`config.mk`:
```
export PLATFORM = ihp-sg13g2
export DESIGN_NAME = hid_report_builder
export DESIGN_NICKNAME = d
export VERILOG_FILES = /design/src/rtl/hid_report_pkg.sv /design/src/rtl/hid_report_builder_sat_accum.sv /design/src/rtl/hid_report_builder.sv
export SDC_FILE = /design/constraint.sdc
export NUM_CORES = 1
export LEC_CHECK = 0
export ABC_CLOCK_PERIOD_IN_PS = 4700
export CORE_MARGIN = 25
export CORE_UTILIZATION = 45
export CTS_CLUSTER_DIAMETER = 200
export DETAILED_ROUTE_END_ITERATION = 10
export DONT_BUFFER_PORTS = 1
export HOLD_SLACK_MARGIN = 0.02
export SLEW_MARGIN = 20
export SYNTH_ARGS = -nofsm -noshare
export SYNTH_HDL_FRONTEND = slang
export SYNTH_SLANG_ARGS = --single-unit
```
`constraint.sdc`:
```
create_clock -name clk -period 4.7 [get_ports clk]
set_input_delay 0.705 -clock clk [delete_from_list [all_inputs] [get_ports clk]]
set_output_delay 0.705 -clock clk [all_outputs]
set_load 0.02 [all_outputs]
```
`src/rtl/hid_report_pkg.sv`:
```
// Shared types and constants for the HID boot-mouse report builder.
// Imported by the accumulator and the report FSM.
package hid_report_pkg;

  typedef enum logic [2:0] {
    IDLE  = 3'd0,
    SEND0 = 3'd1,
    SEND1 = 3'd2,
    SEND2 = 3'd3,
    SEND3 = 3'd4
  } state_t;

  localparam int BTN        = 0;
  localparam int X          = 1;
  localparam int Y          = 2;
  localparam int W          = 3;
  localparam int REPORT_LEN = 4;
  localparam int CLAMP_DEF  = 127;

  function automatic logic [1:0] byte_idx(input state_t s);
    return 2'(s - SEND0);
  endfunction

endpackage

```
`src/rtl/hid_report_builder_sat_accum.sv`:
```
// Signed saturating accumulator: acc <= sat(acc - sub + pt + inj).
// sat pulses in any cycle whose sum leaves the W-bit signed range.
module sat_accum #(
  parameter int W = 16
) (
  input  logic                clk,
  input  logic                rst,
  input  logic signed [W-1:0] sub,
  input  logic signed [W-1:0] pt,
  input  logic signed [W-1:0] inj,
  output logic signed [W-1:0] acc,
  output logic                sat
);

  localparam int SW = W + 2;
  localparam logic signed [SW-1:0] MAXV =
    SW'((64'd1 << (W - 1)) - 64'd1);
  localparam logic signed [SW-1:0] MINV =
    -SW'(64'd1 << (W - 1));

  // Two guard bits hold the worst-case sum of four terms.
  logic signed [SW-1:0] sum;
  logic hi;
  logic lo;

  always_comb begin
    sum = {{2{acc[W-1]}}, acc}
        - {{2{sub[W-1]}}, sub}
        + {{2{pt[W-1]}}, pt}
        + {{2{inj[W-1]}}, inj};
    hi  = sum > MAXV;
    lo  = sum < MINV;
    sat = hi || lo;
  end

  always_ff @(posedge clk) begin
    if (rst) begin
      acc <= '0;
    end else if (hi) begin
      acc <= MAXV[W-1:0];
    end else if (lo) begin
      acc <= MINV[W-1:0];
    end else begin
      acc <= sum[W-1:0];
    end
  end

endmodule

```
`src/rtl/hid_report_builder.sv`:
```
// Merges passthrough and injected mouse motion into 4-byte
// boot-protocol IN reports, or NAKs when nothing changed.
module hid_report_builder
  import hid_report_pkg::*;
#(
  parameter int ACC_W = 16,
  parameter int CLAMP = CLAMP_DEF
) (
  input  logic             clk,
  input  logic             rst,
  input  logic             pt_valid,
  input  logic [7:0]       pt_buttons,
  input  logic [7:0]       pt_dx,
  input  logic [7:0]       pt_dy,
  input  logic [7:0]       pt_wheel,
  input  logic             inj_valid,
  output logic             inj_ready,
  input  logic [ACC_W-1:0] inj_dx,
  input  logic [ACC_W-1:0] inj_dy,
  input  logic [7:0]       inj_wheel,
  input  logic [7:0]       inj_buttons,
  input  logic             in_req,
  output logic             in_nak,
  output logic [7:0]       tx_data,
  output logic             tx_valid,
  output logic             tx_last,
  input  logic             tx_ready,
  output logic             sat_flag
);

  localparam logic signed [ACC_W-1:0] LIM = ACC_W'(CLAMP);

  function automatic logic [7:0] clamp8(
    input logic signed [ACC_W-1:0] a
  );
    if (a > LIM) return 8'(CLAMP);
    else if (a < -LIM) return 8'(-CLAMP);
    else return a[7:0];
  endfunction

  function automatic logic [ACC_W-1:0] sx8(input logic [7:0] v);
    return {{(ACC_W-8){v[7]}}, v};
  endfunction

  state_t state;
  state_t nxt;

  logic signed [ACC_W-1:0] acc_x;
  logic signed [ACC_W-1:0] acc_y;
  logic signed [ACC_W-1:0] acc_w;
  logic signed [ACC_W-1:0] sub_x, sub_y, sub_w;
  logic signed [ACC_W-1:0] pt_x, pt_y, pt_w;
  logic signed [ACC_W-1:0] in_x, in_y, in_w;
  logic sat_x, sat_y, sat_w;

  logic [7:0] pt_btn_q;
  logic [7:0] inj_btn_q;
  logic [7:0] last_btn;
  logic [7:0] btn;
  logic [7:0] nx, ny, nw;
  logic [REPORT_LEN-1:0][7:0] rep_q;
  logic inj_acc;
  logic empty;
  logic commit;
  logic poll;

  always_comb begin
    inj_acc = inj_valid && inj_ready;
    btn     = pt_btn_q | inj_btn_q;
    nx      = clamp8(acc_x);
    ny      = clamp8(acc_y);
    nw      = clamp8(acc_w);
    empty   = (nx == 8'd0) && (ny == 8'd0) &&
              (nw == 8'd0) && (btn == last_btn);
    poll    = (state == IDLE) && in_req;
    commit  = (state == SEND3) && tx_ready;
    sub_x   = commit ? sx8(rep_q[X]) : '0;
    sub_y   = commit ? sx8(rep_q[Y]) : '0;
    sub_w   = commit ? sx8(rep_q[W]) : '0;
    pt_x    = pt_valid ? sx8(pt_dx) : '0;
    pt_y    = pt_valid ? sx8(pt_dy) : '0;
    pt_w    = pt_valid ? sx8(pt_wheel) : '0;
    in_x    = inj_acc ? inj_dx : '0;
    in_y    = inj_acc ? inj_dy : '0;
    in_w    = inj_acc ? sx8(inj_wheel) : '0;
  end

  sat_accum #(.W(ACC_W)) u_acc_x (
    .clk(clk), .rst(rst),
    .sub(sub_x), .pt(pt_x), .inj(in_x),
    .acc(acc_x), .sat(sat_x)
  );

  sat_accum #(.W(ACC_W)) u_acc_y (
    .clk(clk), .rst(rst),
    .sub(sub_y), .pt(pt_y), .inj(in_y),
    .acc(acc_y), .sat(sat_y)
  );

  sat_accum #(.W(ACC_W)) u_acc_w (
    .clk(clk), .rst(rst),
    .sub(sub_w), .pt(pt_w), .inj(in_w),
    .acc(acc_w), .sat(sat_w)
  );

  always_ff @(posedge clk) begin
    if (rst) state <= IDLE;
    else     state <= nxt;
  end

  always_comb begin
    nxt = state;
    unique case (state)
      IDLE:    if (in_req && !empty) nxt = SEND0;
      SEND0:   if (tx_ready) nxt = SEND1;
      SEND1:   if (tx_ready) nxt = SEND2;
      SEND2:   if (tx_ready) nxt = SEND3;
      SEND3:   if (tx_ready) nxt = IDLE;
      default: nxt = IDLE;
    endcase
  end

  always_comb begin
    tx_valid = state != IDLE;
    tx_last  = state == SEND3;
    tx_data  = tx_valid ? rep_q[byte_idx(state)] : 8'd0;
  end

  // Snapshot only in IDLE so tx_data is stable through stalls.
  always_ff @(posedge clk) begin
    if (rst) begin
      rep_q     <= '0;
      in_nak    <= 1'b0;
      inj_ready <= 1'b0;
      sat_flag  <= 1'b0;
      pt_btn_q  <= 8'd0;
      inj_btn_q <= 8'd0;
      last_btn  <= 8'd0;
    end else begin
      inj_ready <= 1'b1;
      in_nak    <= poll && empty;
      if (sat_x || sat_y || sat_w) sat_flag <= 1'b1;
      if (pt_valid) pt_btn_q <= pt_buttons;
      if (inj_acc) inj_btn_q <= inj_buttons;
      if (commit) last_btn <= rep_q[BTN];
      if (poll && !empty) begin
        rep_q[BTN] <= btn;
        rep_q[X]   <= nx;
        rep_q[Y]   <= ny;
        rep_q[W]   <= nw;
      end
    end
  end

endmodule

```
# Word-level counts from Yosys, hierarchy flattened
# Cells that the tools add are included.
# op_classes
muxes,31
n_addsub,10
reduce_logical,24
n_lt_le_gt_ge,13
n_eq_ne,10
n_bitwise,1
# ops
operator,n
$mux W16,12
$add A18 B18 Y18,6
$mux W8,8
$gt A18 B16 Y1 const B,3
$lt A18 B16 Y1 const B,3
$sub A16 B16 Y17,3
$gt A16 B8 Y1 const B,3
$lt A16 B8 Y1 const B,3
$mux W15,3
$logic_not A8 Y1,3
$bmux W8 S2,1
$mux W3,5
$pmux W3 S5,1
$logic_and A1 B1 Y1,9
$eq A8 B8 Y1,1
$or A8 B8 Y8,1
$eq A3 B2 Y1 const B,2
$ne A2 B2 Y1 const B,3
$reduce_or A2 Y1,3
$logic_or A1 B1 Y1,5
$reduce_and A5 Y1,1
$ne A2 B1 Y1 const B,2
$eq A3 B1 Y1 const B,1
$eq A3 B3 Y1 const B,1
6 further kinds,6
# totals
wordCells,106
reg_bits,110
inputBits,86

# Longest topological paths before layout
# depth
depth_word,11
ltp_mapped,32
ltp_nobuf,20

# Cells and area by module
# From an unflattened synthesis, not the netlist that was laid out.
# hier_totals
hier_cells,1702
hier_area_um2,21514.6
# modules_own_cells
mod,area_per_inst_um2,n_inst,cells_per_inst
sat_accum,4751.7,3,403
hid_report_builder,7259.4,1,493

# Least setup slack after synthesis
# No wires, ideal clock.
# synth_timing
kind,in2reg
start,in tx_ready
end,reg u_acc_y.acc[10]
t_arrival_ns,3.685
stages,29
n_path_buf,9
setup_slack_ns,0.884
path_cell_list,buf_8 -> and2_2 -> nand2_2 -> buf_4 -> or4_1 -> buf_2 -> a22oi_1 -> or3_1 -> buf_4 -> and4_1 -> nor4_2 -> nor4_1 -> a21oi_1 -> o21ai_1 -> nand4_1 -> buf_4 -> o21ai_1 -> nand3_1 -> a221oi_1 -> nor4_2 -> buf_8 -> or2_1 -> buf_4 -> o21ai_1 -> a22oi_1 -> a221oi_1 -> buf_8 -> buf_16 -> a21oi_2
# synth_between
elab_chain_len,8
# synth_rtl
item,line,text
start: declaration,hid_report_builder.sv:27,"input logic tx_ready,"
$logic_and A1 B1 Y1 (*),hid_report_builder.sv:76,commit = (state == SEND3) && tx_ready;
$mux W16 (*),hid_report_builder.sv:78,sub_y = commit ? sx8(rep_q[Y]) : '0;
$sub A16 B16 Y17 (*),hid_report_builder_sat_accum.sv:28,"- {{2{sub[W-1]}}, sub}"
$add A18 B18 Y18 (*),hid_report_builder_sat_accum.sv:29,"+ {{2{pt[W-1]}}, pt}"
$add A18 B18 Y18 (*),hid_report_builder_sat_accum.sv:30,"+ {{2{inj[W-1]}}, inj};"
$lt A18 B16 Y1,hid_report_builder_sat_accum.sv:32,lo = sum < MINV;
$mux W16,hid_report_builder_sat_accum.sv:41,end else if (lo) begin
$mux W15 (*),hid_report_builder_sat_accum.sv:39,end else if (hi) begin
end signal: assignment,hid_report_builder_sat_accum.sv:40,acc <= MAXV[W-1:0];
end signal: assignment,hid_report_builder_sat_accum.sv:42,acc <= MINV[W-1:0];
end signal: assignment,hid_report_builder_sat_accum.sv:44,acc <= sum[W-1:0];
end: declaration,hid_report_builder_sat_accum.sv:11,"output logic signed [W-1:0] acc,"
# Every way passes the cells marked *; elsewhere a longest branch is shown, timed or not.
# A chain may end at the register's enable or synchronous reset.

# Worst setup path in the final report
# layout_timing
start,reg state[2]
end,reg u_acc_y.acc[9]
# layout_between
elab_chain_len,9
# layout_rtl
item,line,text
start: declaration,hid_report_builder.sv:45,state_t state;
start signal: assignment,hid_report_builder.sv:108,else state <= nxt;
$eq A3 B3 Y1 (*),hid_report_builder.sv:76,
$logic_and A1 B1 Y1 (*),hid_report_builder.sv:76,
$mux W16 (*),hid_report_builder.sv:78,
$sub A16 B16 Y17 (*),hid_report_builder_sat_accum.sv:28,
$add A18 B18 Y18 (*),hid_report_builder_sat_accum.sv:29,
$add A18 B18 Y18 (*),hid_report_builder_sat_accum.sv:30,
$lt A18 B16 Y1,hid_report_builder_sat_accum.sv:32,
$mux W16,hid_report_builder_sat_accum.sv:41,
$mux W15 (*),hid_report_builder_sat_accum.sv:39,
# Marked as above.

==> metrics.txt <==
status complete, but fails checks; violated checks max-fanout violations; power share of the clock group 16.0%; RSZ-0062 raised after global routing no; LEAKAGE 1920 nW; Max stage delay on crit path 0.31 ns; Finished Core Util 45.8%; post-synthesis sequential area ratio 21.6%; Cells after Synth 2065; final hold vios 0; Setup CP Type flip-flop to flip-flop; Comb power frac 47.3%; FMAX 235 MHz; grt total ovfl 0; part of the power in registers 36.8%; Worst VDD drop 3.63 mV; GRT Total Usage 8.30%; clk slew on worst S/H paths 0.03 ns; CTS Buf Count 17; max-fanout violation count 1; TNS Setup 0 ns; CTS max path bufs 2; vias per cell 6.59; most frequent cell on the critical path buf_1; Initial Util 46.1%; Clock Latency Late Sink 0.30 ns; PortBufs 0; Inst Count DP 2013; Fill cells 3410; CP required 4.88 ns; Setup Skew 0.00551 ns; WP buf/inv 5; slew of the pin with the lowest slew margin 0.600 ns; routed vias 13.5k; vias in the first global route 12.7k; most common cell after layout, fill and taps aside nand2_1; share of cells above drive strength 1 3.72%; GP Congestion 0.514; wirelength, routed 52.7 mm; mapped cell area 24900 sq um; ANT nets after route 0; first-pass GRT wire length 81.4 mm; post-DP HPWL 42.6 mm; tapcell count 0; Worst path slowest cell nand4_1; Die ar. 81500 sq um; largest net degree at the start of global routing 95; Core ar. 54100 sq um; drt wl/cell 25.8 um; diodes inserted 0; Net Sw Frac 38.0%; commonest cells after routing, fill and taps aside 225 x nand2_1, 194 x nor2_1, 179 x a21oi_1, 154 x o21ai_1, 153 x xnor2_1; 1st-iter DRT viols 823; CP Max Fanout 8; Post-synth top flop dfrbpq_1; Sink Count 110; # H-tree levels 4; worst r2r src state[2]; hold_sp inj_btn_q[1]; yosys warns 1; I/O pin cnt 99; CP startpoint state[2]; area grow syn2layout -0.633%; Layout Nets 2130; root buffer cell buf_8; post-place setup slack 0.265 ns; fin. max-slew vios 0; Yosys reg bits 110; DRC viols 0; CP endpoint kind flip-flop; P per Cell Area 199 nW/um^2; Die X 285 um; hold_buf cts 0; hold_ws 0.296 ns; Critical Path Source Type flip-flop; initial antenna violation count 0; die height 285 um; drt pass-1 iters 5; Worst Path Arrival 4.44 ns; net switching power 1.87 mW; CTS tree built; final setup fails 0; post-synthesis cell type count 44; part of the cycle the worst path needs 90.7%; Top delay family on crit path simple AND/OR/NAND/NOR gates; Slew headroom 76.1%; hold crit path type flip-flop to flip-flop; setup ws final 0.437 ns; Post-Layout Cell Count 2044; P_int 3.06 mW; Mean Syn Cell Area 12.1 sq um; Final min period 4.26 ns; Row Count 61; max-cap viol count 0
-- per-stage QoR --
stage	total power, mW	cell area, sq um
5_1_grt	5.25	24800
3_5_place_dp	4.10	23900
2_1_floorplan	3.83	25700
4_1_cts	4.90	24700
3_3_place_gp	4.06	23900
6_report	4.93	24800
-- cells in the mapped netlist, types with 13 or more instances --
cell type | n | share of area, %
nor4_1 | 39 | 1.7
buf_1 | 177 | 5.1
buf_4 | 29 | 1.7
o21ai_1 | 154 | 5.6
nand2b_1 | 70 | 2.5
nand4_1 | 49 | 2.1
inv_1 | 58 | 1.3
or3_1 | 13 | 0.66
a21oi_2 | 20 | 1.2
nand3_1 | 71 | 2.6
a221oi_1 | 42 | 2.4
nor2b_1 | 31 | 1.1
nor3_1 | 47 | 1.7
or2_1 | 28 | 1.0
and4_1 | 14 | 0.81
nor2_1 | 194 | 5.6
buf_8 | 18 | 1.7
a21oi_1 | 179 | 6.5
buf_2 | 44 | 1.6
a21o_1 | 32 | 1.6
xnor2_1 | 153 | 8.9
a22oi_1 | 41 | 1.8
nand2_1 | 225 | 6.5
mux2_1 | 37 | 2.7
and3_1 | 17 | 0.87
xor2_1 | 44 | 2.6
dfrbpq_1 | 110 | 22
and2_1 | 70 | 2.5
-- registers in the layout, indices dropped and copies added (netlist names) --
name,flops
inj_ready,1
rep_q,32
sat_flag,1
inj_btn_q,8
u_acc_y.acc,16
in_nak,1
u_acc_x.acc,16
u_acc_w.acc,16
state,3
pt_btn_q,8
last_btn,8
-- what timing repair did --
action,CTS,global route
resized for setup,0,1
setup buffers,0,12
setup endpoints to repair,0,25
-- tightest hold or removal path: cells and delay by family (launching register included) --
kind	cells	cell delay, ns
and+or+nand+nor	1	0.03
DFF	1	0.17
AOI/OAI and AO/OA	1	0.05
-- logic make-up after synthesis --
group | count (synthesis) | synth area share [%]
buf+inv | 330 | 11.8
xor+xnor | 197 | 11.5
compound gates | 468 | 19.1
flops | 110 | 21.6
simple gates | 919 | 32.9
mux | 40 | 3.08
other cells | 1 | 0.0291
-- worst paths after layout --
path / cells past startpoint / slack, ns / endpoint
min reg2reg: 2 / 0.30 / inj_btn_q[1]
max reg2reg: 25 / 0.44 / u_acc_y.acc[9]
max: 25 / 0.44 / u_acc_y.acc[9]
min: 2 / 0.30 / inj_btn_q[1]
-- layer usage --
metal	routed length [um]	share of wire [%]	vias up	track usage (%)
Metal4	2650	5.0	2	0.431
Metal3	23100	44	417	13.0
Metal5	5	0.0095	-	0
Metal2	27000	51	6149	20.6
Metal1	-	-	6909	-
-- power by group through the flow --
stage | clock (mW) | sequential [mW] | combinational (mW)
6_report | 0.788 | 1.81 | 2.33
5_1_grt | 0.834 | 1.85 | 2.57
4_1_cts | 0.799 | 1.81 | 2.29
3_5_place_dp | 0 | 1.83 | 2.27
3_3_place_gp | 0 | 1.82 | 2.24
2_1_floorplan | 0 | 1.64 | 2.19
-- final cells by class --
class	instances	area [sq um]	area share [%]
Inverter	60	334	1.35
Clock inverter	2	10.9	0.0439
Timing Repair Buffer	121	911	3.67
Clock buffer	17	749	3.02
Multi-Input combinational cell	1624	16600	67.0
Sequential cell	110	5390	21.7
Tie cell	110	798	3.22
Power figures use the tool's default switching activity.
